===== src/rtl/program_loader_if.sv =====
// Byte-stream receive handshake and instruction-memory write port of the program loader.
// master = loader side, slave = byte source / instruction memory side.
interface program_loader_if #(
  parameter int unsigned ADDR_W = 10
);
  logic [7:0]        rx_data;
  logic              rx_valid;
  logic              rx_ready;
  logic              mem_we;
  logic [ADDR_W-1:0] mem_addr;
  logic [31:0]       mem_wdata;

  modport master (
    input  rx_data, rx_valid,
    output rx_ready, mem_we, mem_addr, mem_wdata
  );

  modport slave (
    output rx_data, rx_valid,
    input  rx_ready, mem_we, mem_addr, mem_wdata
  );
endinterface


===== src/rtl/program_loader.sv =====
// Loads a length-prefixed little-endian byte stream into instruction memory, then starts the core.
// Optional trailing XOR checksum byte: define PROGRAM_LOADER_CHECKSUM_EN.
module program_loader #(
  parameter int unsigned ADDR_W         = 10,
  parameter int unsigned MAX_WORDS      = 1024,
  parameter int unsigned TIMEOUT_CYCLES = 1000000
) (
  input  logic                clk_i,
  input  logic                rst_ni,
  program_loader_if.master    ldr_io,
  output logic                proc_hold_o,
  output logic                start_o,
  input  logic                f_done_i,
  output logic                busy_o,
  output logic                load_err_o,
  output logic [ADDR_W:0]     words_loaded_o
);

  localparam int unsigned CntW = ADDR_W + 1;

  typedef enum logic [2:0] {
    StLen0, StLen1, StData, StWrite, StStart, StRun, StErr, StChk
  } state_e;

  state_e            state_q, state_d;
  logic [15:0]       len_q, len_d;
  logic [1:0]        byte_idx_q, byte_idx_d;
  logic [ADDR_W-1:0] word_idx_q, word_idx_d;
  logic [31:0]       word_q, word_d;
  logic [7:0]        csum_q, csum_d;
  logic [ADDR_W-1:0] mem_addr_q, mem_addr_d;
  logic [31:0]       mem_wdata_q, mem_wdata_d;
  logic [ADDR_W:0]   words_loaded_q, words_loaded_d;
  logic              load_err_q, load_err_d;
  logic [31:0]       tmo_q, tmo_d;

  logic        rx_ready;
  logic        proc_hold;
  logic        start;
  logic        timed_out;
  logic        last_word;
  logic [15:0] len_full;

  always_comb begin
    state_d        = state_q;
    len_d          = len_q;
    byte_idx_d     = byte_idx_q;
    word_idx_d     = word_idx_q;
    word_d         = word_q;
    csum_d         = csum_q;
    mem_addr_d     = mem_addr_q;
    mem_wdata_d    = mem_wdata_q;
    words_loaded_d = words_loaded_q;
    load_err_d     = load_err_q;
    tmo_d          = '0;
    rx_ready       = 1'b0;
    proc_hold      = 1'b1;
    start          = 1'b0;
    timed_out      = (TIMEOUT_CYCLES != 0) && (tmo_q == TIMEOUT_CYCLES);
    last_word      = (32'(word_idx_q) + 32'd1) == 32'(len_q);
    len_full       = {ldr_io.rx_data, len_q[7:0]};

    unique case (state_q)
      StLen0: begin
        rx_ready  = 1'b1;
        proc_hold = 1'b0;
        if (ldr_io.rx_valid) begin
          len_d[7:0]     = ldr_io.rx_data;
          words_loaded_d = '0;
          state_d        = StLen1;
        end
      end
      StLen1: begin
        // Ready drops on the timeout cycle so no byte is swallowed by the abort.
        rx_ready = !timed_out;
        tmo_d    = tmo_q + 32'd1;
        if (timed_out) begin
          state_d = StErr;
        end else if (ldr_io.rx_valid) begin
          tmo_d       = '0;
          len_d[15:8] = ldr_io.rx_data;
          if ((len_full == 16'd0) || (32'(len_full) > MAX_WORDS)) begin
            state_d = StErr;
          end else begin
            word_idx_d = '0;
            byte_idx_d = '0;
            csum_d     = '0;
            state_d    = StData;
          end
        end
      end
      StData: begin
        rx_ready = !timed_out;
        tmo_d    = tmo_q + 32'd1;
        if (timed_out) begin
          state_d = StErr;
        end else if (ldr_io.rx_valid) begin
          tmo_d                        = '0;
          csum_d                       = csum_q ^ ldr_io.rx_data;
          word_d[{byte_idx_q, 3'b000} +: 8] = ldr_io.rx_data;
          byte_idx_d                   = byte_idx_q + 2'd1;
          if (byte_idx_q == 2'd3) begin
            mem_wdata_d = {ldr_io.rx_data, word_q[23:0]};
            mem_addr_d  = word_idx_q;
            state_d     = StWrite;
          end
        end
      end
      StWrite: begin
        words_loaded_d = CntW'(word_idx_q) + CntW'(1);
        if (last_word) begin
`ifdef PROGRAM_LOADER_CHECKSUM_EN
          state_d = StChk;
`else
          state_d = StStart;
`endif
        end else begin
          word_idx_d = word_idx_q + ADDR_W'(1);
          state_d    = StData;
        end
      end
`ifdef PROGRAM_LOADER_CHECKSUM_EN
      StChk: begin
        rx_ready = !timed_out;
        tmo_d    = tmo_q + 32'd1;
        if (timed_out) begin
          state_d = StErr;
        end else if (ldr_io.rx_valid) begin
          tmo_d   = '0;
          state_d = (ldr_io.rx_data == csum_q) ? StStart : StErr;
        end
      end
`endif
      StStart: begin
        proc_hold = 1'b0;
        start     = 1'b1;
        state_d   = StRun;
      end
      StRun: begin
        proc_hold = 1'b0;
        if (f_done_i) state_d = StLen0;
      end
      StErr: begin
        state_d = StLen0;
      end
      default: begin
        state_d = StLen0;
      end
    endcase

    // Error flag is visible during the error cycle and cleared as the start pulse goes out.
    if (state_d == StErr) begin
      load_err_d = 1'b1;
    end else if (state_d == StStart) begin
      load_err_d = 1'b0;
    end
  end

  always_ff @(posedge clk_i) begin
    if (!rst_ni) begin
      state_q        <= StLen0;
      len_q          <= '0;
      byte_idx_q     <= '0;
      word_idx_q     <= '0;
      word_q         <= '0;
      csum_q         <= '0;
      mem_addr_q     <= '0;
      mem_wdata_q    <= '0;
      words_loaded_q <= '0;
      load_err_q     <= 1'b0;
      tmo_q          <= '0;
    end else begin
      state_q        <= state_d;
      len_q          <= len_d;
      byte_idx_q     <= byte_idx_d;
      word_idx_q     <= word_idx_d;
      word_q         <= word_d;
      csum_q         <= csum_d;
      mem_addr_q     <= mem_addr_d;
      mem_wdata_q    <= mem_wdata_d;
      words_loaded_q <= words_loaded_d;
      load_err_q     <= load_err_d;
      tmo_q          <= tmo_d;
    end
  end

  assign ldr_io.rx_ready  = rx_ready;
  assign ldr_io.mem_we    = (state_q == StWrite);
  assign ldr_io.mem_addr  = mem_addr_q;
  assign ldr_io.mem_wdata = mem_wdata_q;
  assign proc_hold_o      = proc_hold;
  assign start_o          = start;
  assign busy_o           = (state_q != StLen0);
  assign load_err_o       = load_err_q;
  assign words_loaded_o   = words_loaded_q;

endmodule


===== src/flat_wrapper.sv =====
// flat-port wrapper written by rule: the top's interface ports become plain ports
module program_loader_flat 
#(
  parameter int unsigned ADDR_W         = 10,
  parameter int unsigned MAX_WORDS      = 1024,
  parameter int unsigned TIMEOUT_CYCLES = 1000000
)
  (clk_i, rst_ni, proc_hold_o, start_o, f_done_i, busy_o, load_err_o, words_loaded_o, ldr_io_rx_data, ldr_io_rx_valid, ldr_io_rx_ready, ldr_io_mem_we, ldr_io_mem_addr, ldr_io_mem_wdata);
  program_loader_if #(.ADDR_W(ADDR_W)) ldr_io_i ();
  input  logic clk_i;
  input  logic rst_ni;
  output logic proc_hold_o;
  output logic start_o;
  input  logic f_done_i;
  output logic busy_o;
  output logic load_err_o;
  output logic [ADDR_W:0] words_loaded_o;
  input wire logic [$bits(ldr_io_i.rx_data)-1:0] ldr_io_rx_data;
  input wire logic [$bits(ldr_io_i.rx_valid)-1:0] ldr_io_rx_valid;
  output wire logic [$bits(ldr_io_i.rx_ready)-1:0] ldr_io_rx_ready;
  output wire logic [$bits(ldr_io_i.mem_we)-1:0] ldr_io_mem_we;
  output wire logic [$bits(ldr_io_i.mem_addr)-1:0] ldr_io_mem_addr;
  output wire logic [$bits(ldr_io_i.mem_wdata)-1:0] ldr_io_mem_wdata;
  assign ldr_io_i.rx_data = ldr_io_rx_data;
  assign ldr_io_i.rx_valid = ldr_io_rx_valid;
  assign ldr_io_rx_ready = ldr_io_i.rx_ready;
  assign ldr_io_mem_we = ldr_io_i.mem_we;
  assign ldr_io_mem_addr = ldr_io_i.mem_addr;
  assign ldr_io_mem_wdata = ldr_io_i.mem_wdata;
  program_loader #(.ADDR_W(ADDR_W), .MAX_WORDS(MAX_WORDS), .TIMEOUT_CYCLES(TIMEOUT_CYCLES)) u_core (.clk_i(clk_i), .rst_ni(rst_ni), .ldr_io(ldr_io_i), .proc_hold_o(proc_hold_o), .start_o(start_o), .f_done_i(f_done_i), .busy_o(busy_o), .load_err_o(load_err_o), .words_loaded_o(words_loaded_o));
endmodule

===== config.mk =====
export PLATFORM = asap7
export DESIGN_NAME = program_loader_flat
export DESIGN_NICKNAME = d
export VERILOG_FILES = /design/src/rtl/program_loader_if.sv /design/src/rtl/program_loader.sv /design/src/flat_wrapper.sv
export SDC_FILE = /design/constraint.sdc
export NUM_CORES = 1
export LEC_CHECK = 0
export BUFFER_PORTS_ARGS = -buffer_cell BUFx2_ASAP7_75t_R
export CAP_MARGIN = 20
export CORE_MARGIN = 1.2
export CORE_UTILIZATION = 60
export CORNER = WC
export CTS_CLUSTER_DIAMETER = 8
export DETAILED_ROUTE_END_ITERATION = 10
export HOLD_SLACK_MARGIN = 15.0
export PLACE_DENSITY = 0.82
export SLEW_MARGIN = 20
export SYNTH_ARGS = -nofsm -noshare
export SYNTH_HDL_FRONTEND = slang
export SYNTH_SLANG_ARGS = --single-unit

===== constraint.sdc =====
# times in ps, capacitances in fF
create_clock -name clk_i -period 790 [get_ports clk_i]
set_input_delay 158 -clock clk_i [delete_from_list [all_inputs] [get_ports clk_i]]
set_output_delay 158 -clock clk_i [all_outputs]
set_load 10 [all_outputs]

===== asap7_excerpts/config.mk =====
# Excerpt of asap7/config.mk
# A value set with ?= is a default, which the design's own settings replace.
export DONT_USE_CELLS          = *x1p*_ASAP7* *xp*_ASAP7*
export DONT_USE_CELLS          += SDF* ICG*
export MIN_ROUTING_LAYER       ?= M2
export MIN_CLK_ROUTING_LAYER   ?= M4
export MAX_ROUTING_LAYER       ?= M7

===== asap7_excerpts/tech.lef =====
# Excerpt of asap7/lef/asap7_tech_1x_201209.lef
LAYER M2
  TYPE ROUTING ;
  DIRECTION HORIZONTAL ;
  WIDTH 0.018 ;
  PITCH 0.045 0.036 ;
END M2
LAYER M3
  TYPE ROUTING ;
  DIRECTION VERTICAL ;
  PITCH 0.036 ;
  WIDTH 0.018 ;
END M3
LAYER M4
  TYPE ROUTING ;
  DIRECTION HORIZONTAL ;
  PITCH 0.048 ;
  WIDTH 0.024 ;
END M4
LAYER M5
  TYPE ROUTING ;
  DIRECTION VERTICAL ;
  PITCH 0.048 ;
  WIDTH 0.024 ;
END M5
LAYER M6
  TYPE ROUTING ;
  DIRECTION HORIZONTAL ;
  PITCH 0.064 ;
  WIDTH 0.032 ;
END M6
LAYER M7
  TYPE ROUTING ;
  DIRECTION VERTICAL ;
  PITCH 0.064 ;
  WIDTH 0.032 ;
  TYPE ROUTING ;
  DIRECTION VERTICAL ;
END M7
# Excerpt of asap7/lef/asap7sc7p5t_28_R_1x_220121a.lef
SITE asap7sc7p5t
  CLASS CORE ;
  SIZE 0.054 BY 0.270 ;
END asap7sc7p5t

===== asap7_excerpts/setRC.tcl =====
# Excerpt of asap7/setRC.tcl
# Resistance in kohm and capacitance in fF, per um of wire. Final timing uses extracted values instead.
set_layer_rc -layer M2 -resistance 4.62311E-02 -capacitance 1.84542E-01
set_layer_rc -layer M3 -resistance 3.63251E-02 -capacitance 1.53955E-01
set_layer_rc -layer M4 -resistance 2.03083E-02 -capacitance 1.89434E-01
set_layer_rc -layer M5 -resistance 1.93005E-02 -capacitance 1.71593E-01
set_layer_rc -layer M6 -resistance 1.18619E-02 -capacitance 1.76146E-01
set_layer_rc -layer M7 -resistance 1.25311E-02 -capacitance 1.47030E-01
set_wire_rc -signal -resistance 3.23151E-02 -capacitance 1.73323E-01
set_wire_rc -clock -resistance 5.13971E-02 -capacitance 1.44549E-01

===== asap7_excerpts/cells.lib =====
/* Excerpt of the cell library that the flow read, with its values unchanged. Cells: for some kinds
   of gate, the type with the most total area after synthesis of the first run. Some cells of the
   worst setup path after layout of the first run are included. Some of that path's arcs have their
   delay table, in full. Units and nominal conditions, the same in each file, are given once.
   Everything else is left out. */
/* asap7/lib/NLDM/asap7sc7p5t_INVBUF_RVT_SS_nldm_220122.lib.gz */
library (asap7sc7p5t_INVBUF_RVT_SS_nldm_211120) {
  delay_model : table_lookup;
  capacitive_load_unit (1,ff);
  leakage_power_unit : "1pW";
  time_unit : "1ps";
  voltage_unit : "1V";
  nom_temperature : 100;
  nom_voltage : 0.63;
  operating_conditions (PVT_0P63V_100C) {
    process : 1;
    temperature : 100;
    voltage : 0.63;
  }
  cell (BUFx2_ASAP7_75t_R) {
    area : 0.0729;
    leakage_power () {
      value : 1885.9;
    }
    pin (Y) {
      direction : output;
      function : "A";
    }
    pin (A) {
      direction : input;
      capacitance : 0.5065;
    }
  }
}
/* asap7/lib/NLDM/asap7sc7p5t_OA_RVT_SS_nldm_211120.lib.gz */
library (asap7sc7p5t_OA_RVT_SS_nldm_211120) {
  cell (OA211x2_ASAP7_75t_R) {
    area : 0.11664;
    leakage_power () {
      value : 2244.72;
    }
    pin (Y) {
      direction : output;
      function : "(A1 * B * C) + (A2 * B * C)";
    }
    pin (A1) {
      direction : input;
      capacitance : 0.452518;
    }
    pin (A2) {
      direction : input;
      capacitance : 0.481403;
    }
    pin (B) {
      direction : input;
      capacitance : 0.364942;
    }
    pin (C) {
      direction : input;
      capacitance : 0.375156;
    }
  }
}
/* asap7/lib/NLDM/asap7sc7p5t_SEQ_RVT_SS_nldm_220123.lib */
library (asap7sc7p5t_SEQ_RVT_SS_nldm_220123) {
  lu_table_template (delay_template_7x7) {
    variable_1 : input_net_transition;
    variable_2 : total_output_net_capacitance;
  }
  cell (DFFHQNx1_ASAP7_75t_R) {
    area : 0.2916;
    leakage_power () {
      value : 3148.24;
    }
    pin (QN) {
      direction : output;
      function : "IQN";
      timing () {
        related_pin : "CLK";
        timing_sense : non_unate;
        timing_type : rising_edge;
        cell_rise (delay_template_7x7) {
          index_1 ("5, 10, 20, 40, 80, 160, 320");
          index_2 ("0.72, 1.44, 2.88, 5.76, 11.52, 23.04, 46.08");
          values ( \
            "68.8935, 76.5347, 89.0468, 110.158, 148.157, 222.098, 369.315", \
            "70.7005, 78.3365, 90.8545, 111.962, 149.964, 223.905, 371.122", \
            "74.3807, 82.0118, 94.5251, 115.641, 153.635, 227.579, 374.803", \
            "81.1795, 88.81, 101.323, 122.435, 160.434, 234.392, 381.591", \
            "91.51, 99.1698, 111.686, 132.8, 170.79, 244.732, 391.961", \
            "106.218, 113.873, 126.389, 147.51, 185.513, 259.439, 406.666", \
            "126.752, 134.408, 146.944, 168.06, 206.058, 280.033, 427.459" \
          );
        }
      }
    }
    pin (CLK) {
      direction : input;
      capacitance : 0.446638;
    }
    pin (D) {
      direction : input;
      capacitance : 0.524726;
    }
    ff (IQN,IQNN) {
      clocked_on : "CLK";
      next_state : "!D";
    }
  }
}
/* asap7/lib/NLDM/asap7sc7p5t_SIMPLE_RVT_SS_nldm_211120.lib.gz */
library (asap7sc7p5t_SIMPLE_RVT_SS_nldm_211120) {
  lu_table_template (delay_template_7x7_x1) {
    variable_1 : input_net_transition;
    variable_2 : total_output_net_capacitance;
  }
  cell (AND4x1_ASAP7_75t_R) {
    area : 0.10206;
    pin (Y) {
      direction : output;
      function : "(A * B * C * D)";
      timing () {
        related_pin : "D";
        timing_sense : positive_unate;
        timing_type : combinational;
        cell_rise (delay_template_7x7_x1) {
          index_1 ("5, 10, 20, 40, 80, 160, 320");
          index_2 ("0.72, 1.44, 2.88, 5.76, 11.52, 23.04, 46.08");
          values ( \
            "43.3914, 49.9069, 60.9127, 80.4772, 117.769, 191.556, 338.79", \
            "44.5257, 51.027, 62.0362, 81.602, 118.901, 192.684, 339.922", \
            "46.4281, 52.9465, 63.9305, 83.499, 120.806, 194.587, 341.828", \
            "49.7909, 56.275, 67.2258, 86.797, 124.097, 197.876, 345.118", \
            "55.1889, 61.8948, 73.0476, 92.7274, 130.075, 203.869, 351.122", \
            "63.6365, 70.4757, 81.997, 101.987, 139.692, 213.554, 360.796", \
            "76.2122, 83.6439, 95.6035, 116.203, 154.206, 228.543, 376.109" \
          );
        }
      }
    }
    pin (A) {
      direction : input;
      capacitance : 0.553061;
    }
    pin (B) {
      direction : input;
      capacitance : 0.510941;
    }
    pin (C) {
      direction : input;
      capacitance : 0.507309;
    }
    pin (D) {
      direction : input;
      capacitance : 0.526481;
    }
  }
  cell (NAND2x1_ASAP7_75t_R) {
    area : 0.08748;
    leakage_power () {
      value : 1019.9;
    }
    pin (Y) {
      direction : output;
      function : "(!A) + (!B)";
    }
    pin (A) {
      direction : input;
      capacitance : 0.924899;
    }
    pin (B) {
      direction : input;
      capacitance : 0.924444;
    }
  }
}

The excerpt's cells in the synthesized netlist of the first run --
Cells by type:
- DFFHQNx1 | count 141, total area 41.116 um^2
- OA211x2 | count 90, total area 10.498 um^2
- BUFx2 | count 129, total area 9.404 um^2
- NAND2x1 | count 106, total area 9.273 um^2
- AND4x1 | count 12, total area 1.225 um^2
- other types (28) | count 328, total area 28.183 um^2
- all cells | count 806, total area 99.698 um^2

Slew, load and delay along the final worst setup path of the first run --
Loads are pin plus wire capacitance. Wire resistance can move a delay away from a plain table lookup.
Launch: kind reg-to-output, clock arrival at the launching flip-flop 125.4 ps
Arc by arc:
- DFFHQNx1 | arc CLK->QN, edges rise->rise, input wire delay 0.0 ps, input transition 23.1 ps, fanout 5, load capacitance 4.13 fF, cell delay 104.6 ps
- AND4x1 | arc A->Y, edges rise->rise, input wire delay 0.3 ps, input transition 77.7 ps, fanout 1, load capacitance 0.58 fF, cell delay 56.3 ps
- AND5x1 | arc E->Y, edges rise->rise, input wire delay 0.0 ps, input transition 22.1 ps, fanout 1, load capacitance 0.88 fF, cell delay 63.2 ps
- AND4x1 | arc D->Y, edges rise->rise, input wire delay 0.1 ps, input transition 27.6 ps, fanout 5, load capacitance 3.54 fF, cell delay 69.5 ps
- NAND2x1 | arc B->Y, edges rise->fall, input wire delay 0.5 ps, input transition 62.8 ps, fanout 2, load capacitance 1.25 fF, cell delay 24.9 ps
- AO21x1 | arc A2->Y, edges fall->fall, input wire delay 0.1 ps, input transition 28.0 ps, fanout 1, load capacitance 1.12 fF, cell delay 37.5 ps
- BUFx2 | arc A->Y, edges fall->fall, input wire delay 0.2 ps, input transition 19.8 ps, fanout 1, load capacitance 10.14 fF, cell delay 55.8 ps
End of the path: arrival time 539.4 ps, data required time 632.0 ps, slack 92.6 ps

==> results_dict.tcl, run 1 <==
set metrics [dict create \
    fin_cells 877 \
    fmax_mhz 1430 \
    hold_viol_final 0 \
    rows 47 \
    sw_frac_of_total_pct 23.3 \
    final_antenna_net_count 0 \
    cts.htree.levels 4 \
    cts_buffers 17 \
    utilization_pct 64.4 \
    syn-cell-area_um2 99.7 \
    post-synth-top-area-fraction_pct 41.2 \
    finalCritPeriodShare_pct 88.3 \
    status "finished clean" \
    cts_setup_buffers 0 \
    wl_per_cell_um 1.90 \
    ys_seq_area_share_pct 41.2 \
    power_density_mw_per_mm2 3860 \
    syn_to_final_growth_pct 4.91 \
    layout.nets 782 \
    cap_violations 0 \
    post_cts_resized 0 \
    cts_tree "done" \
    drt_iter0_drc 190 \
    synth_flop_cell "DFFHQNx1" \
    p_leak_nw 1470 \
    port_buffers 70 \
    layout_commonest_cell "DFFHQNx1" \
    synth_warnings 1 \
    wl_um 1670 \
    grt_pass1_vias 5757 \
    grt_max_degree 70 \
    dieWidth_um 15.3 \
    worstSkewPairLatency_ps 126 \
    final-setup-viol-count 0 \
    avgSynthCellArea_um2 0.124 \
    vias_per_cell 7.17 \
    peakVddDrop_uv 1730 \
    clockBufferDepth 2 \
    ys_types 33 \
    worstPathRequired_ps 632 \
    die_area_um2 234 \
    grt_setup_unrepaired "false" \
    grt_overflow 0 \
    yosysTopAreaCell "DFFHQNx1" \
    dr.pass1.iters 4 \
    clock-sinks 141 \
    final_cell_mix "DFFHQNx1, INVx1, NAND2x1, OA211x2, BUFx2" \
    drc 0 \
    syn_nets 818 \
    hpwl_um 1170 \
    yosys-top-cells-area "DFFHQNx1, OA211x2, BUFx2" \
    pwr-share-comb_pct 9.6 \
    tns_ps 0 \
    hold_class "in -> reg" \
    final.setup_skew_ps 8.43 \
    critical_path_class "reg -> out" \
    p_int_uw 308 \
    diodes 0 \
    pwr-share-clk_pct 46.3 \
    grt_use_total_pct 8.91 \
    power_switching_uw 94.3 \
    crit_fanout 5 \
    maxSlewViolCount 0 \
    cts-hold-fix-buffers 0 \
    worstMarginPinSlew_ps 220 \
    synth_seq_cells 141 \
    syn_inst 806 \
    vias 6289 \
    start_util_pct 61.4 \
    synth-async-reset-ratio_pct 0 \
    period_minus_slack_ps 697 \
    place_congestion 0.555 \
    drive_above_1_share_pct 35.2 \
    cts_root_buf "BUFx4" \
    arrival_ps 539 \
    clk_pin_slew_worst_paths_ps 23 \
    grt_pass1_wl_um 2710 \
    total_power_uw 404 \
    slew_headroom_pct 31.2 \
    start_kind "flop" \
    boundaryPins 71 \
    placed_cells 845 \
    cp-end-kind "output port" \
    fp.dieH_um 15.3 \
    pwr-share-seq_pct 44.1 \
    coreArea_um2 162 \
]
through the flow:
| stage | hold WS, ps | worst slack, ps | area [um2] |
|---|---|---|---|
| 2_1_floorplan | 95.1 | 173 | 99.7 |
| 3_3_place_gp | 98.6 | 169 | 98.4 |
| 3_5_place_dp | 99.9 | 159 | 98.4 |
| 4_1_cts | 99.1 | 90.6 | 105 |
| 5_1_grt | 92.7 | 71.8 | 105 |
| 6_report | 100 | 92.6 | 105 |
Yosys cell counts, types with 3 or more instances:
master and n:
OA211x2 90, AND2x2 23, AND5x1 4, OAI22x1 16, NOR2x1 7, XOR2x2 9, BUFx2 129, AO21x1 11
OR4x1 10, DFFHQNx1 141, OA21x2 8, OR5x1 3, OR3x1 26, AND4x1 12, OAI21x1 9, AND3x1 46
INVx1 108, OR2x2 19, XNOR2x2 12, NAND2x1 106
state kept, by name, indices dropped and copies added, names as in the netlist:
name                     cells
u_core.load_err_o            1
u_core.word_q               24
u_core.state_q               3
u_core.ldr_io.mem_addr      10
u_core.len_q                16
u_core.words_loaded_o       11
u_core.tmo_q                32
u_core.ldr_io.mem_wdata     32
u_core.word_idx_q           10
u_core.byte_idx_q            2
worst max-delay path: stages, from the launching register on:
cell      delay [ps]
DFFHQNx1         105
AND4x1            56
AND5x1            63
AND4x1            69
NAND2x1           25
AO21x1            37
BUFx2             56
logic make-up (layout without fill, tap and decap cells):
| kind of cell | Yosys count | after routing | share of synthesized area, % |
|---|---|---|---|
| simple gates | 264 | 264 | 24.1 |
| buf+inv | 238 | 215 | 14.3 |
| compound gates | 142 | 142 | 17.0 |
| flops | 141 | 141 | 41.2 |
| xor+xnor | 21 | 21 | 3.38 |
power groups by stage:
stage	Clock [mW]	Sequential (mW)	Combinational, mW
floorplan	0	0.182	0.0379
global placement	0	0.184	0.0379
detailed placement	0	0.184	0.0385
CTS	0.188	0.178	0.0386
global route	0.194	0.178	0.0405
finish	0.187	0.178	0.0389
worst paths after layout:
path / cells past startpoint / startpoint / to / slack [ps]
worst max-delay path: 6 / u_core.tmo_q[15] / ldr_io_rx_ready / 93
worst min-delay path: 2 / ldr_io_rx_data[1] / u_core.word_q[1] / 100
worst max register to register: 8 / u_core.tmo_q[15] / u_core.ldr_io.mem_addr[3] / 154
worst min register to register: 1 / u_core.word_idx_q[2] / u_core.word_idx_q[2] / 102
cell type report:
class	count	area, um2
Timing Repair Buffer	75	5.53
Tap cell	94	2.74
Fill cell	814	57.8
Clock buffer	24	5.47
Sequential cell	141	41.1
Inverter	108	4.72
Clock inverter	8	0.714
Multi-Input combinational cell	427	44.3
layer usage:
layer / GRT usage (%) / wire [um] / share of wire, %
M2: 20.8 / 666 / 40
M4: 3.31 / 166 / 10
M6: 0 / 0 / 0
M3: 17.1 / 794 / 48
M5: 2.49 / 39 / 2.3
M7: 0 / 0 / 0
Power figures use the tool's default switching activity.
==> run 2: changes to the inputs <==
--- a/config.mk
+++ b/config.mk
@@ -8,13 +8,13 @@
 export BUFFER_PORTS_ARGS = -buffer_cell BUFx2_ASAP7_75t_R
 export CAP_MARGIN = 20
 export CORE_MARGIN = 1.2
-export CORE_UTILIZATION = 60
+export CORE_UTILIZATION = 45
 export CORNER = WC
 export CTS_CLUSTER_DIAMETER = 8
 export DETAILED_ROUTE_END_ITERATION = 10
 export HOLD_SLACK_MARGIN = 15.0
-export PLACE_DENSITY = 0.82
-export SLEW_MARGIN = 20
+export PLACE_DENSITY = 0.65
+export SLEW_MARGIN = 5
 export SYNTH_ARGS = -nofsm -noshare
 export SYNTH_HDL_FRONTEND = slang
 export SYNTH_SLANG_ARGS = --single-unit
==> results_dict.tcl, run 2 (synthesis results as in run 1) <==
set metrics [dict create \
    hold_viol_final 0 \
    start_util_pct 46.2 \
    start_kind "flop" \
    cts_buffers 17 \
    fin_cells 890 \
    pwr-share-comb_pct 10.3 \
    syn_to_final_growth_pct 4.23 \
    boundaryPins 71 \
    clockBufferDepth 2 \
    port_buffers 70 \
    hold_class "in -> reg" \
    n_fill_cell 1115 \
    dr.pass1.iters 4 \
    cts_setup_buffers 0 \
    final_antenna_net_count 0 \
    power_density_mw_per_mm2 3610 \
    finalCritPeriodShare_pct 88.5 \
    cap_violations 0 \
    rows 54 \
    worstPathRequired_ps 632 \
    clock-sinks 141 \
    grt_overflow 0 \
    worstMarginPinSlew_ps 241 \
    final.setup_skew_ps 8.21 \
    dpl-instance-area_um2 98.9 \
    cp_cell_sequence "AND4x1, AND5x1, AND4x1, NAND2x1, AO21x1, BUFx2" \
    max_stage_delay_ps 103 \
    grt_setup_unrepaired "false" \
    layout_commonest_cell "DFFHQNx1" \
    grt_use_total_pct 7.03 \
    cp-end-kind "output port" \
    hpwl_um 1220 \
    fin_hold_ws_ps 101 \
    placed_cells 859 \
    slowest_stage "DFFHQNx1" \
    cts-hold-fix-buffers 0 \
    final-setup-viol-count 0 \
    cts.htree.levels 4 \
    diodes 0 \
    wl_um 1730 \
    critPathMostFrequentCell "AND4x1" \
    drt_iter0_drc 143 \
    p_int_uw 282 \
    wl_per_cell_um 1.94 \
    period_minus_slack_ps 699 \
    fmax_mhz 1430 \
    cts_tree "done" \
    worstSkewPairLatency_ps 123 \
    clk_pin_slew_worst_paths_ps 23 \
    maxSlewViolCount 0 \
    final_cell_mix "DFFHQNx1, INVx1, NAND2x1, OA211x2, BUFx2" \
    status "finished clean" \
    timing.rr.start "u_core.tmo_q[0]" \
    power_switching_uw 91.2 \
    grt_pass1_wl_um 2770 \
    drive_above_1_share_pct 35.2 \
    pwr-share-seq_pct 47.6 \
    vias_per_cell 7.01 \
    grt_pass1_vias 5717 \
    arrival_ps 541 \
    tns_ps 0 \
    pwr-share-clk_pct 42.1 \
    sw_frac_of_total_pct 24.3 \
    fp.dieH_um 17.3 \
    dieWidth_um 17.3 \
    peakVddDrop_uv 1080 \
    vias 6240 \
    post_cts_resized 0 \
    grt_max_degree 87 \
    die_area_um2 299 \
    crit_fanout 5 \
    drc 0 \
    critical_path_class "reg -> out" \
    layout.nets 782 \
    design_area_um2 104 \
    p_leak_nw 1440 \
    cts_root_buf "BUFx4" \
    hp-start "rst_ni" \
    place_congestion 0.580 \
    coreArea_um2 216 \
    timing.critical_path.from "u_core.tmo_q[23]" \
    slew_headroom_pct 24.6 \
]
run 2: path summary, 6_finish.rpt:
kind	to	slack [ps]	depth (start not counted)
max	ldr_io_rx_ready	91	6
min	u_core.words_loaded_o[6]	101	2
max reg2reg	u_core.tmo_q[31]	163	7
min reg2reg	u_core.tmo_q[12]	104	2
run 2: per-layer routing:
metal / wire, um / global-route usage [%] / up-vias
M7: 0 / 0 / -
M1: - / - / 2525
M4: 124 / 2.22 / 54
M3: 798 / 13.2 / 302
M2: 766 / 16.9 / 3359
M6: 0 / 0 / 0
M5: 39 / 2.11 / 0
run 2: metrics by stage:
step	util [%]	total power, mW	setup WS (ps)
after detailed placement	45.8	0.222	166
after floorplan	-	0.219	173
after global routing	48.2	0.384	66.1
final	48.2	0.375	91.1
after global placement	45.8	0.222	173
after CTS	48.2	0.377	83.2
run 2: final cells by class:
| type | instances | area [um2] | share of cell area [%] |
|---|---|---|---|
| repair buffers | 75 | 5.57 | 5.36 |
| clock inverters | 8 | 0.656 | 0.631 |
| inverters | 108 | 4.72 | 4.55 |
| multi-input cells | 427 | 44.3 | 42.6 |
| flip-flops and latches | 141 | 41.1 | 39.6 |
| clock buffers | 23 | 4.39 | 4.22 |
| well taps | 108 | 3.15 | 3.03 |
run 2: power groups by stage:
stage	logic [mW]	clock network [mW]	registers (mW)
6_report	0.0388	0.158	0.178
5_1_grt	0.0406	0.165	0.178
4_1_cts	0.0389	0.159	0.178
3_5_place_dp	0.0387	0	0.184
3_3_place_gp	0.0384	0	0.184
2_1_floorplan	0.0379	0	0.182
run 2: critical path, delay by kind of cell (launching register included):
| family | cells | cell delay [ps] |
|---|---|---|
| simple gates | 4 | 219 |
| buf+inv | 1 | 56 |
| flops | 1 | 103 |
| compound gates | 1 | 37 |
==> run 3: changes to the inputs <==
--- a/config.mk
+++ b/config.mk
@@ -13,7 +13,7 @@
 export CTS_CLUSTER_DIAMETER = 8
 export DETAILED_ROUTE_END_ITERATION = 10
 export HOLD_SLACK_MARGIN = 15.0
-export PLACE_DENSITY = 0.65
+export PLACE_DENSITY = 0.76
 export SLEW_MARGIN = 5
 export SYNTH_ARGS = -nofsm -noshare
 export SYNTH_HDL_FRONTEND = slang
==> results_dict.tcl, run 3 (synthesis results as in run 1) <==
set metrics [dict create \
    status "finished clean" \
    ff_latch_area_um2 41.1 \
    arrival_ps 537 \
    fmax_mhz 1440 \
    slew_headroom_pct 32.2 \
    cts.htree.levels 4 \
    final.setup_skew_ps 9.17 \
    multi_input_area_um2 44.3 \
    cp_cell_sequence "AND4x1, AND5x1, AND4x1, NAND2x1, AO21x1, BUFx2" \
    vias_per_cell 6.97 \
    place_congestion 0.544 \
    hold_viol_final 0 \
    cp-end-kind "output port" \
    vias 6213 \
    dpl-instance-area_um2 98.8 \
    pwr-share-clk_pct 46.8 \
    cts-hold-fix-buffers 0 \
    critical_path_class "reg -> out" \
    post_cts_resized 0 \
    syn_to_final_growth_pct 5.62 \
    grt_max_degree 65 \
    critPathBufInv 1 \
    clockBufferDepth 2 \
    die_area_um2 299 \
    grt_pass1_wl_um 2700 \
    pwr-share-seq_pct 43.8 \
    rows 54 \
    power_density_mw_per_mm2 3860 \
    start_util_pct 46.2 \
    wl_per_cell_um 1.89 \
    tns_ps 0 \
    drt_iter0_drc 165 \
    hpwl_um 1160 \
    drive_above_1_share_pct 35.2 \
    p_leak_nw 1470 \
    final-setup-viol-count 0 \
    peakVddDrop_uv 1190 \
    period_minus_slack_ps 695 \
    drc 0 \
    hold_class "in -> reg" \
    slowest_stage "DFFHQNx1" \
    n_fill_cell 1087 \
    dieWidth_um 17.3 \
    clk_pin_slew_worst_paths_ps 25 \
    timing.rr.start "u_core.tmo_q[0]" \
    hp-start "ldr_io_rx_data[7]" \
    diodes 0 \
    worstSkewPairLatency_ps 125 \
    power_switching_uw 94.3 \
    critPathMostFrequentCell "AND4x1" \
    clock-sinks 141 \
    maxSlewViolCount 0 \
    final_cell_mix "DFFHQNx1, INVx1, NAND2x1, OA211x2, BUFx2" \
    wl_um 1680 \
    port_buffers 70 \
    worstPathRequired_ps 632 \
    hold_depth 2 \
    boundaryPins 71 \
    grt_overflow 0 \
    grt_pass1_vias 5557 \
    cts_setup_buffers 0 \
    layout.nets 782 \
    crit_fanout 5 \
    utilization_pct 48.8 \
    r2r_setup_slack_ps 162 \
    design_area_um2 105 \
    hold_path_end "u_core.word_q[15]" \
    cp_top_family "simple AND/OR/NAND/NOR gates" \
    start_kind "flop" \
    grt_setup_unrepaired "false" \
    rr_worst_depth 7 \
    final_antenna_net_count 0 \
    dr.pass1.iters 4 \
    cts_root_buf "BUFx4" \
    worstReg2RegEnd "u_core.tmo_q[31]" \
    coreArea_um2 216 \
    sw_frac_of_total_pct 23.2 \
    max_stage_delay_ps 105 \
    cts_tree "done" \
    fp.dieH_um 17.3 \
    cts_buffers 17 \
    worstMarginPinSlew_ps 217 \
    finalCritPeriodShare_pct 88.0 \
    cap_violations 0 \
    p_int_uw 311 \
    grt_use_total_pct 6.85 \
    pwr-share-comb_pct 9.4 \
    layout_commonest_cell "DFFHQNx1" \
]
run 3: changes by cell type in the layout (fill, tap and decap cells not counted), sizes merged:
cell,delta
BUF,+3
INV,-3
CKINVDC,+1
run 3: layer usage:
metal  vias to the layer above  track usage [%]  wire [um]
M6                           0                0          0
M4                          66             2.31        132
M7                           -                0          0
M5                           0             1.98         44
M3                         285             12.9        786
M1                        2526                -          -
M2                        3336             16.4        718
run 3: worst max-delay path by stage:
stage,start,endpoint,slack (ps),cells past startpoint
global route,u_core.tmo_q[15],ldr_io_rx_ready,72,6
CTS,u_core.tmo_q[15],ldr_io_rx_ready,91,6
floorplan,u_core.tmo_q[0],u_core.tmo_q[25],173,8
finish,u_core.tmo_q[15],ldr_io_rx_ready,95,6
detailed placement,u_core.tmo_q[0],u_core.tmo_q[31],167,7
global placement,u_core.tmo_q[0],u_core.tmo_q[31],174,7
run 3: power by group through the flow:
stage                     clock network, mW  registers [mW]  logic, mW
after floorplan                           0           0.182     0.0379
after global placement                    0           0.184     0.0381
after detailed placement                  0           0.184     0.0382
after CTS                             0.192           0.178     0.0384
after global routing                  0.198           0.178     0.0400
final                                 0.190           0.178     0.0384
run 3: cell type report:
class                      count  share of cell area (%)
inverter                     108                    4.49
multi-input combinational    427                    42.1
tap                          108                    2.99
sequential                   141                    39.0
timing repair buffer          75                    5.25
clock buffer                  26                    5.36
clock inverter                 6                   0.789
run 3: worst register-to-register path, stage delays in order (launching register included):
cell and delay (ps):
DFFHQNx1 107, OR4x2 95, OR5x2 105, OR4x2 91, OR3x1 68, OR3x1 58
XOR2x2 54, AND2x2 28
run 3: through the flow:
stage	worst slack, ps	total power [mW]	cells	hold WS (ps)
3_3_place_gp	174	0.222	859	101
4_1_cts	90.6	0.408	891	97.4
2_1_floorplan	173	0.219	806	95.1
6_report	94.9	0.407	891	97.8
5_1_grt	71.9	0.416	891	92.3
3_5_place_dp	167	0.222	859	102
